`src/rtl/line_window_gen.sv`:
```
// line_window_gen: streaming 3x3 window generator over raster pixels using two line buffers.
// Emits one registered window per interior pixel position and a done strobe at frame end.
module line_window_gen #(
    parameter int IMG_W = 64,
    parameter int IMG_H = 64,
    parameter int PIX_W = 8
) (
    input  logic             clk,
    input  logic             rst_n,
    input  logic             start,
    input  logic             in_valid,
    input  logic [PIX_W-1:0] in_pixel,
    output logic             busy,
    output logic             win_valid,
    output logic [PIX_W-1:0] sw_pixels1,
    output logic [PIX_W-1:0] sw_pixels2,
    output logic [PIX_W-1:0] sw_pixels3,
    output logic [PIX_W-1:0] sw_pixels4,
    output logic [PIX_W-1:0] sw_pixels5,
    output logic [PIX_W-1:0] sw_pixels6,
    output logic [PIX_W-1:0] sw_pixels7,
    output logic [PIX_W-1:0] sw_pixels8,
    output logic [PIX_W-1:0] sw_pixels9,
    output logic             done
);
    localparam int CW = $clog2(IMG_W);
    localparam int RW = $clog2(IMG_H);

    typedef enum logic {IDLE, BUSY} state_t;

    state_t           state_q, state_d;
    logic [CW-1:0]    col_q, col_d;
    logic [RW-1:0]    row_q, row_d;
    logic [PIX_W-1:0] top_q [3];
    logic [PIX_W-1:0] top_d [3];
    logic [PIX_W-1:0] mid_q [3];
    logic [PIX_W-1:0] mid_d [3];
    logic [PIX_W-1:0] bot_q [3];
    logic [PIX_W-1:0] bot_d [3];
    logic [PIX_W-1:0] win_q [9];
    logic [PIX_W-1:0] win_d [9];
    logic             win_valid_q, win_valid_d;
    logic             done_q, done_d;
    logic [PIX_W-1:0] lb1 [IMG_W];
    logic [PIX_W-1:0] lb2 [IMG_W];
    logic             accept, last_col, last_row;

    assign accept   = (state_q == BUSY) && in_valid;
    assign last_col = col_q == CW'(IMG_W - 1);
    assign last_row = row_q == RW'(IMG_H - 1);

    // Line buffers are never reset: every location is rewritten before it can reach a window.
    always_ff @(posedge clk) begin
        if (accept) begin
            lb2[col_q] <= lb1[col_q];
            lb1[col_q] <= in_pixel;
        end
    end

    always_comb begin
        state_d     = state_q;
        col_d       = col_q;
        row_d       = row_q;
        top_d       = top_q;
        mid_d       = mid_q;
        bot_d       = bot_q;
        win_d       = win_q;
        win_valid_d = 1'b0;
        done_d      = 1'b0;
        if (state_q == IDLE && start) begin
            state_d = BUSY;
            col_d   = '0;
            row_d   = '0;
        end
        if (accept) begin
            col_d = last_col ? '0 : col_q + 1'b1;
            row_d = last_col ? (last_row ? '0 : row_q + 1'b1) : row_q;
            top_d = '{top_q[1], top_q[2], lb2[col_q]};
            mid_d = '{mid_q[1], mid_q[2], lb1[col_q]};
            bot_d = '{bot_q[1], bot_q[2], in_pixel};
            // Columns 0 and 1 still carry the previous line's tail, so they never emit.
            if (row_q >= RW'(2) && col_q >= CW'(2)) begin
                win_valid_d = 1'b1;
                win_d = '{top_d[0], top_d[1], top_d[2],
                          mid_d[0], mid_d[1], mid_d[2],
                          bot_d[0], bot_d[1], bot_d[2]};
            end
            if (last_col && last_row) begin
                state_d = IDLE;
                done_d  = 1'b1;
            end
        end
    end

    always_ff @(posedge clk or negedge rst_n) begin
        if (!rst_n) begin
            state_q     <= IDLE;
            col_q       <= '0;
            row_q       <= '0;
            top_q       <= '{default: '0};
            mid_q       <= '{default: '0};
            bot_q       <= '{default: '0};
            win_q       <= '{default: '0};
            win_valid_q <= 1'b0;
            done_q      <= 1'b0;
        end else begin
            state_q     <= state_d;
            col_q       <= col_d;
            row_q       <= row_d;
            top_q       <= top_d;
            mid_q       <= mid_d;
            bot_q       <= bot_d;
            win_q       <= win_d;
            win_valid_q <= win_valid_d;
            done_q      <= done_d;
        end
    end

    assign busy       = state_q == BUSY;
    assign win_valid  = win_valid_q;
    assign done       = done_q;
    assign sw_pixels1 = win_q[0];
    assign sw_pixels2 = win_q[1];
    assign sw_pixels3 = win_q[2];
    assign sw_pixels4 = win_q[3];
    assign sw_pixels5 = win_q[4];
    assign sw_pixels6 = win_q[5];
    assign sw_pixels7 = win_q[6];
    assign sw_pixels8 = win_q[7];
    assign sw_pixels9 = win_q[8];
endmodule
```
`config.mk`:
```
export PLATFORM = ihp-sg13g2
export DESIGN_NAME = line_window_gen
export DESIGN_NICKNAME = d
export VERILOG_FILES = /design/src/rtl/line_window_gen.sv
export SDC_FILE = /design/constraint.sdc
export NUM_CORES = 1
export LEC_CHECK = 0
export ABC_CLOCK_PERIOD_IN_PS = 2800
export BUFFER_PORTS_ARGS = -buffer_cell sg13g2_buf_2
export CAP_MARGIN = 20
export CORE_MARGIN = 20
export CORE_UTILIZATION = 48
export CTS_BUF_LIST = sg13g2_buf_4 sg13g2_buf_8 sg13g2_buf_16
export CTS_CLUSTER_DIAMETER = 120
export DETAILED_ROUTE_END_ITERATION = 16
export PLACE_DENSITY_LB_ADDON = 0.2
export SYNTH_ARGS = -nofsm -noshare
export SYNTH_HDL_FRONTEND = slang
export SYNTH_SLANG_ARGS = --single-unit
```
`constraint.sdc`:
```
create_clock -name clk -period 2.8 [get_ports clk]
set_clock_uncertainty 0.05 [all_clocks]
set_input_delay 0.42 -clock clk [delete_from_list [all_inputs] [get_ports clk]]
set_output_delay 0.42 -clock clk [all_outputs]
set_load 0.01 [all_outputs]
```
==> summary.md, run 1 <==
| Metric | Value |
|---|---|
| Status | complete, but fails checks |
| Failing checks | fanout limit |
| Setup Viol. Count Final | 0 |
| Synthesized area | 101000 sq um |
| Later-pin clock latency in the skew report | 0.42 ns |
| Tap cells | 0 |
| PortBufs | 86 |
| Largest net degree at the start of global routing | 17 |
| Hold_sp | start |
| Antenna violations before repair | 1 |
| Hold_ws | 0.163 ns |
| Bufs on Longest Clock Path | 4 |
| Congestion Overflow GR | 0 |
| Post-Route WL | 227000 um |
| Crit start category | flop |
| Routed Antenna Nets | 0 |
| Worst Hold Class | input port to flop |
| Setup slack at placement | 0.303 ns |
| Num CTS Buffers | 195 |
| CP Data Required Time | 3.04 ns |
| Leakage | 6470 nW |
| WS Path Type | flop to flop |
| DP HPWL | 174000 um |
| Setup TNS | 0 ns |
| Final hold viol count | 0 |
| Max stage delay on crit path | 0.46 ns |
| Achievable clock frequency | 0.386 GHz |
| Max VDD drop | 0.00870 V |
| CTS tree | done |
| Initial detailed-routing violation count | 1704 |
| Max Slew Vio Count | 0 |
| Post-Synthesis Cells | 4571 |
| Full die area | 249000 sq um |
| Synth unique cells | 39 |
| Proportion of layout cells with a drive suffix above 1 | 0.0930 |
| Root buffer cell | buf_16 |
| Pwr dens | 460 nW/um^2 |
| CP Cell Sequence | buf_2 > nor2b_1 > buf_1 > nand3_1 > buf_4 > nor2_1 > buf_2 > mux2_1 |
| Core area | 208000 sq um |
| Min Tclk post-route | 2.59 ns |
| First drt pass iteration count | 5 |
| Crit path DAT | 2.83 ns |
| Starting Density | 0.486 |
| Sequential element share of the synthesized area | 0.561 |
| Final Util | 0.563 |
| Synth warn | 1 |
| Clock sink count | 1159 |
| Crit path max-delay cell type | nor2_1 |
| Yosys reg bits | 1159 |
| Crit share post-route | 0.925 |
| Final WS setup | 0.209 ns |
| H-tree levels | 5 |
| Die X | 499 um |
| Row cnt | 120 |
| Final Net Count | 6141 |
| Mapped Avg Cell Area | 22.1 sq um |
| First-pass GRT wire length | 325000 um |
| Drt drc | 0 |
| R2r startpoint | col_q[1] |
| Commonest non-fill, non-tap cell in the layout | dfrbpq_1 |
| Crit path from | col_q[1] |
| Hold Crit Depth | 3 |
| Die H | 499 um |
| Clock transition at path regs | 0.03 ns |
| Largest cells by area after synthesis | dfrbpq_1, mux2_1, a21oi_1 |
| Cell taking the most area after synthesis | dfrbpq_1 |
| Cts hold-fix bufs | 0 |
| IO Pins | 87 |
| GP Congestion | 0.472 |
| DR vias | 38.1k |
| WL/cell | 36.9 um |
| Post-CTS Setup Repair Bufs | 0 |
| Max-fanout violation count | 1 |
| Vias in the first global route | 39.6k |
| Antenna cells | 0 |
| Most frequent cells in the layout | dfrbpq_1, tiehi, mux2_1 |
| GRT Total Usage | 0.115 |
| Area fraction of the dominant cell type after synthesis | 0.561 |
| Endpoint type of the worst setup path | flop |
| Post_cts resized | 0 |
| RSZ-0062 raised after global routing | false |
| Vias per cell | 6.20 |
| Tightest Pin Transition | 0.592 ns |
| Synthesis-to-finish area growth | 15.9% |
| Total power | 53.9 mW |
| Slew HR | 0.764 |
| CP most frequent cell | buf_2 |
| Worst Reg-to-Reg Cells | 8 |
| Top_reg_cell synth | dfrbpq_1 |
| Max-cap viol count | 0 |
| Crit-path max FO | 8 |
==> layer usage <==
layer,track usage,wire length [um],part of all wire
Metal2,0.262,113000,0.50
Metal3,0.200,108000,0.47
Metal4,0.00259,6300,0.028
Metal5,0,70,0.00031
==> where the power goes <==
part           internal (mW)  total [mW]  switching (mW)
Clock                   10.9        16.2            5.29
Sequential              26.6        27.7            1.09
Combinational           4.33        10.0            5.69
Total                   41.8        53.9            12.1
==> per-stage QoR <==
step,cells,cell area (sq um)
final,6143,117000
after floorplan,5594,109000
after CTS,6143,117000
after detailed placement,5932,108000
after global placement,5932,108000
after global routing,6143,117000
==> critical path, delay by kind of cell, from the launching register on <==
kind / cells / cell delay, ns
simple gates: 3 / 1.10
buf+inv: 4 / 0.91
flops: 1 / 0.20
mux: 1 / 0.19
==> registers in the layout (all words and copies together) (netlist names), 8 cells and up <==
signal      count
sw_pixels5      8
sw_pixels2      8
top_q          16
sw_pixels1      8
sw_pixels7      8
sw_pixels3      8
sw_pixels8      8
mid_q          16
lb1           512
sw_pixels6      8
bot_q          16
sw_pixels9      8
sw_pixels4      8
lb2           512
==> worst paths after layout <==
| check | end | slack [ns] |
|---|---|---|
| worst max-delay path | lb1[61][4] | 0.21 |
| worst min-delay path | busy | 0.16 |
| worst max register to register | lb1[61][4] | 0.21 |
| worst min register to register | lb2[23][5] | 0.23 |
| max in group asynchronous | col_q[0] | 1.70 |
| min in group asynchronous | bot_q[7] | 0.19 |
==> layout make-up <==
class,count,area (sq um)
fill,10600,90900
sequential,1159,56800
multi-input combinational,2846,35600
clock buffer,210,9530
timing repair buffer,869,7760
tie,1024,7430
inverter,34,189
clock inverter,1,10.9
==> synth_stat cells (65+ instances only) <==
cell type,n
buf_4,172
nor2_1,610
mux4_1,92
buf_8,151
nand2b_1,102
buf_1,85
o21ai_1,191
dfrbpq_1,1159
buf_2,99
a21oi_1,513
nand2_1,89
mux2_1,788
a22oi_1,139
a221oi_1,65
==> cells by family (layout without fill, tap and decap cells) <==
logic type                Yosys count  in the layout  synth area share
DFF                              1159           1159             0.561
xor gates and xnor gates            4              4          0.000574
other                               1           1024         0.0000717
and+or+nand+nor                  1003           1003            0.0806
AOI/OAI and AO/OA                 959            959            0.0942
buffers and inverters             565           1114            0.0875
muxes                             880            880             0.176
(Power assumes the default switching activity.)
==> inputs of run 2 (changes only) <==
Settings changed: CORE_MARGIN 20 to 22.
==> summary.md, run 2 (synthesis results as in run 1) <==
| Metric | Value |
|---|---|
| Max-cap viol count | 0 (unchanged) |
| RSZ-0062 raised after global routing | false (unchanged) |
| DR vias | 38.2k (was 38.1k) |
| Design area | 117000 sq um (about the same) |
| Starting Density | 0.482 (was 0.486) |
| Core area | 210000 sq um (was 208000 sq um) |
| Hold_sp | start (unchanged) |
| Final Net Count | 6125 (was 6141) |
| First drt pass iteration count | 4 (was 5) |
| Bufs on Longest Clock Path | 4 (unchanged) |
| Die H | 503 um (was 499 um) |
| Crit share post-route | 0.956 (was 0.925) |
| Most frequent cells in the layout | dfrbpq_1, tiehi, mux2_1 (unchanged) |
| Failing checks | fanout limit (unchanged) |
| Routed Antenna Nets | 0 (unchanged) |
| DP HPWL | 174000 um (about the same) |
| Root buffer cell | buf_16 (unchanged) |
| Inst Count DP | 5917 (was 5932) |
| Vias in the first global route | 39.6k (about the same) |
| GRT Total Usage | 0.114 (was 0.115) |
| Vias per cell | 6.24 (was 6.20) |
| Commonest non-fill, non-tap cell in the layout | dfrbpq_1 (unchanged) |
| Crit start category | flop (unchanged) |
| Die X | 503 um (was 499 um) |
| Final hold viol count | 0 (unchanged) |
| Multi-input logic area | 35600 sq um (about the same) |
| Leakage | 6580 nW (was 6470 nW) |
| Non-Filler Instances | 6127 (was 6143) |
| PortBufs | 86 (unchanged) |
| Setup Viol. Count Final | 0 (unchanged) |
| Tightest Pin Transition | 0.754 ns (was 0.592 ns) |
| Crit-path max FO | 8 (unchanged) |
| Hold_ws | 0.141 ns (was 0.163 ns) |
| Max VDD drop | 0.00921 V (was 0.00870 V) |
| R2r startpoint | col_q[2] (was col_q[1]) |
| H-tree levels | 5 (unchanged) |
| Post-CTS Setup Repair Bufs | 0 (unchanged) |
| Initial detailed-routing violation count | 2116 (was 1704) |
| Proportion of layout cells with a drive suffix above 1 | 0.0906 (was 0.0930) |
| Top Registers | lb1 x512, lb2 x512 (unchanged) |
| Drt drc | 0 (unchanged) |
| CTS tree | done (unchanged) |
| Status | complete, but fails checks (unchanged) |
| Synthesis-to-finish area growth | 15.6% (was 15.9%) |
| Endpoint type of the worst setup path | flop (unchanged) |
| Clock sink count | 1159 (unchanged) |
| WL/cell | 37.3 um (was 36.9 um) |
| Achievable clock frequency | 0.374 GHz (was 0.386 GHz) |
| Cell Area, Placed | 107000 sq um (was 108000 sq um) |
| Post-Route WL | 228000 um (was 227000 um) |
| Later-pin clock latency in the skew report | 0.42 ns (about the same) |
| Setup TNS | 0 ns (unchanged) |
| Min Tclk post-route | 2.68 ns (was 2.59 ns) |
| Largest net degree at the start of global routing | 17 (unchanged) |
| Max Slew Vio Count | 0 (unchanged) |
| Tap cells | 0 (unchanged) |
| Full die area | 253000 sq um (was 249000 sq um) |
| IO Pins | 87 (unchanged) |
| Worst Hold Class | input port to flop (unchanged) |
| Pwr dens | 461 nW/um^2 (was 460 nW/um^2) |
| GP Congestion | 0.488 (was 0.472) |
| WS Path Type | flop to flop (unchanged) |
| Crit path from | col_q[2] (was col_q[1]) |
| Fillcell total | 10.8k (was 10.6k) |
| Congestion Overflow GR | 0 (unchanged) |
| Num CTS Buffers | 194 (was 195) |
| First-pass GRT wire length | 325000 um (about the same) |
| CP Data Required Time | 3.05 ns (was 3.04 ns) |
| Antenna violations before repair | 2 (was 1) |
| Row cnt | 121 (was 120) |
| Register Area | 56800 sq um (unchanged) |
| Clock transition at path regs | 0.02 ns (was 0.03 ns) |
| Max-fanout violation count | 1 (unchanged) |
| Antenna cells | 0 (unchanged) |
| Slew HR | 0.699 (was 0.764) |
| Crit path DAT | 2.92 ns (was 2.83 ns) |
-- run 2: final timing paths --
check | slack [ns] | end | cells past startpoint
worst max-delay path | 0.12 | sw_pixels6[5] | 9
max in group asynchronous | 1.61 | sw_pixels6[0] | 4
worst max register to register | 0.12 | sw_pixels6[5] | 9
worst min-delay path | 0.14 | busy | 3
min in group asynchronous | 0.20 | sw_pixels8[6] | 1
worst min register to register | 0.23 | lb2[20][1] | 2
-- run 2: critical path, cell delays in order (launching register included) --
cell,delay (ns)
dfrbpq_1,0.28
buf_2,0.24
buf_8,0.13
buf_2,0.15
mux2_1,0.19
mux4_1,0.21
o21ai_1,0.36
nand4_1,0.43
or4_1,0.35
mux2_1,0.14
-- run 2: timing repair --
action	4_1_cts	5_1_grt
resized for setup	0	1
endpoints found under the setup margin	0	51
hold buffers	0	0
-- run 2: area by class of cell --
cell class	instances	area share
multi-input combinational	2846	0.304
clock inverter	1	0.0000465
tie	1024	0.0635
sequential	1159	0.485
clock buffer	209	0.0810
inverter	34	0.00161
timing repair buffer	854	0.0644
-- run 2: stage by stage --
| stage | setup WS, ns | utilization | power (mW) |
|---|---|---|---|
| floorplan | 1.31 | - | 35.3 |
| global placement | 0.116 | 0.512 | 37.6 |
| detailed placement | 0.111 | 0.512 | 37.7 |
| CTS | 0.111 | 0.557 | 53.8 |
| global route | 0.0251 | 0.557 | 55.4 |
| finish | 0.124 | 0.557 | 53.9 |
-- run 2: layer usage --
layer   track usage  wire length (um)  vias to the layer above
Metal5     0.000588               516                        -
Metal4      0.00422              8150                       35
Metal3        0.197            107000                      935
Metal2        0.261            112000                    18100
Metal1            -                 -                    19100
-- run 2: power by group --
| group | internal, mW | switching, mW |
|---|---|---|
| logic | 4.25 | 5.75 |
| registers | 26.6 | 1.09 |
| clock network | 10.9 | 5.33 |
==> inputs of run 3 (changes only) <==
Settings changed: CORE_ASPECT_RATIO set to 1.2.
==> summary.md, run 3 (synthesis results as in run 1) <==
| Metric | Value |
|---|---|
| Status | complete, but fails checks (unchanged) |
| Failing checks | fanout limit (unchanged) |
| Cell Int Power | 41.7 mW (about the same) |
| Final WS setup | 0.199 ns (was 0.124 ns) |
| Initial detailed-routing violation count | 2533 (was 2116) |
| Setup TNS | 0 ns (unchanged) |
| Worst R2R End | mid_q[5] (was sw_pixels6[5]) |
| Antenna cells | 0 (unchanged) |
| Bufs on Longest Clock Path | 4 (unchanged) |
| DP HPWL | 175000 um (was 174000 um) |
| CP Data Required Time | 3.05 ns (about the same) |
| Routed wl Metal4 | 11500 um (was 8150 um) |
| Worst Reg-to-Reg Cells | 11 (was 9) |
| Clock transition at path regs | 0.02 ns (about the same) |
| H-tree levels | 5 (unchanged) |
| Sw Share | 0.226 (about the same) |
| Starting Density | 0.484 (was 0.482) |
| Max-fanout violation count | 1 (unchanged) |
| DR vias | 39.1k (was 38.2k) |
| Commonest non-fill, non-tap cell in the layout | dfrbpq_1 (unchanged) |
| Combinational Power Share | 0.186 (about the same) |
| GP Congestion | 0.509 (was 0.488) |
| R2r startpoint | col_q[1] (was col_q[2]) |
| Reg2reg setup slack | 0.20 ns (was 0.12 ns) |
| Tap cells | 0 (unchanged) |
| Antenna violations before repair | 3 (was 2) |
| Num CTS Buffers | 194 (unchanged) |
| Setup slack at placement | 0.0681 ns (was 0.111 ns) |
| PortBufs | 86 (unchanged) |
| First drt pass iteration count | 5 (was 4) |
| Die X | 463 um (was 503 um) |
| Metal2 Wirelength | 117000 um (was 112000 um) |
| Root buffer cell | buf_16 (unchanged) |
| Leakage | 6560 nW (was 6580 nW) |
| Congestion Overflow GR | 0 (unchanged) |
| Max VDD drop | 0.0114 V (was 0.00921 V) |
| Metal3 wire length | 101000 um (was 107000 um) |
| Final Net Count | 6127 (was 6125) |
| Proportion of layout cells with a drive suffix above 1 | 0.0906 (about the same) |
| Worst Hold Class | input port to asynchronous set/reset pin (was input port to flop) |
| CTS tree | done (unchanged) |
| Slew HR | 0.751 (was 0.699) |
| Row cnt | 132 (was 121) |
| Crit path DAT | 2.85 ns (was 2.92 ns) |
| Full die area | 253000 sq um (about the same) |
| Post-Route WL | 230000 um (was 228000 um) |
| Later-pin clock latency in the skew report | 0.43 ns (was 0.42 ns) |
| Largest net degree at the start of global routing | 17 (unchanged) |
| Tightest Pin Transition | 0.624 ns (was 0.754 ns) |
| Top Registers | lb1 x512, lb2 x512 (unchanged) |
| WL/cell | 37.6 um (was 37.3 um) |
| Synthesis-to-finish area growth | 15.5% (was 15.6%) |
| Max Slew Vio Count | 0 (unchanged) |
| Crit-path max FO | 8 (unchanged) |
| IO Pins | 87 (unchanged) |
| Drt drc | 0 (unchanged) |
| Switching power | 12.2 mW (about the same) |
| WS Path Type | flop to flop (unchanged) |
| Core area | 209000 sq um (was 210000 sq um) |
| Setup Viol. Count Final | 0 (unchanged) |
| RSZ-0062 raised after global routing | false (unchanged) |
| Routed Antenna Nets | 0 (unchanged) |
| Pwr dens | 461 nW/um^2 (about the same) |
| Final hold viol count | 0 (unchanged) |
| Sequential power share | 0.514 (about the same) |
| Vias per cell | 6.38 (was 6.24) |
| Crit start category | flop (unchanged) |
| Fillcell total | 10.6k (was 10.8k) |
| Achievable clock frequency | 0.384 GHz (was 0.374 GHz) |
| First-pass GRT wire length | 327000 um (was 325000 um) |
| Crit share post-route | 0.929 (was 0.956) |
| Clock share of power | 0.300 (about the same) |
| Min Tclk post-route | 2.60 ns (was 2.68 ns) |
| Max-cap viol count | 0 (unchanged) |
| Die H | 547 um (was 503 um) |
| Vias in the first global route | 39.1k (was 39.6k) |
| Clock sink count | 1159 (unchanged) |
| Endpoint type of the worst setup path | flop (unchanged) |
| Most frequent cells in the layout | dfrbpq_1, tiehi, mux2_1 (unchanged) |
| GRT Total Usage | 0.115 (was 0.114) |
==> run 3: worst max-delay path: stages, from the launching register on <==
cell and delay, ns:
dfrbpq_2 0.25, buf_8 0.12, buf_4 0.14, buf_2 0.16, buf_1 0.17, mux4_1 0.18, o21ai_1 0.42, buf_1 0.18
nand4_1 0.24, buf_2 0.19, or4_1 0.25, mux2_1 0.13
==> run 3: layout make-up <==
cell class	count	area [sq um]	area share
Clock buffer	209	9480	0.0811
Sequential cell	1159	56800	0.486
Inverter	34	191	0.00163
Timing Repair Buffer	856	7460	0.0638
Clock inverter	1	5.44	0.0000466
Tie cell	1024	7430	0.0636
Multi-Input combinational cell	2846	35600	0.304
==> run 3: layer usage <==
layer,global-route usage,share of wire
Metal2,0.284,0.51
Metal3,0.181,0.44
Metal4,0.00715,0.050
Metal5,0.000452,0.0025
==> run 3: worst max path at each step <==
| stage | slack, ns | startpoint | to |
|---|---|---|---|
| after floorplan | 1.31 | col_q[2] | mid_q[5] |
| after global placement | 0.08 | col_q[1] | mid_q[5] |
| after detailed placement | 0.07 | col_q[1] | mid_q[5] |
| after CTS | 0.07 | col_q[1] | mid_q[5] |
| after global routing | 0.07 | col_q[1] | mid_q[5] |
| final | 0.20 | col_q[1] | mid_q[5] |
==> run 3: timing repair <==
action,4_1_cts,5_1_grt
gates resized for setup,0,2
setup buffers,0,0
hold buffers,1,0
endpoints found under the hold margin,1,0
endpoints found under the setup margin,0,2
==> run 3: power groups by stage <==
stage               clock (mW)  sequential [mW]  combinational (mW)
floorplan                    0             27.5                7.77
global placement             0             27.8                9.86
detailed placement           0             27.9                9.93
CTS                       16.2             27.7                9.99
global route              16.8             27.9                10.8
finish                    16.2             27.7                10.1
==> run 3: metrics by stage <==
step,power (mW),instance area [sq um],hold WS [ns],instances,utilization
global placement,37.7,107000,0.221,5918,0.514
finish,53.9,117000,0.210,6129,0.559
CTS,53.9,117000,0.139,6129,0.559
floorplan,35.3,109000,0.210,5594,-
global route,55.5,117000,0.145,6129,0.559
detailed placement,37.8,107000,0.226,5918,0.514
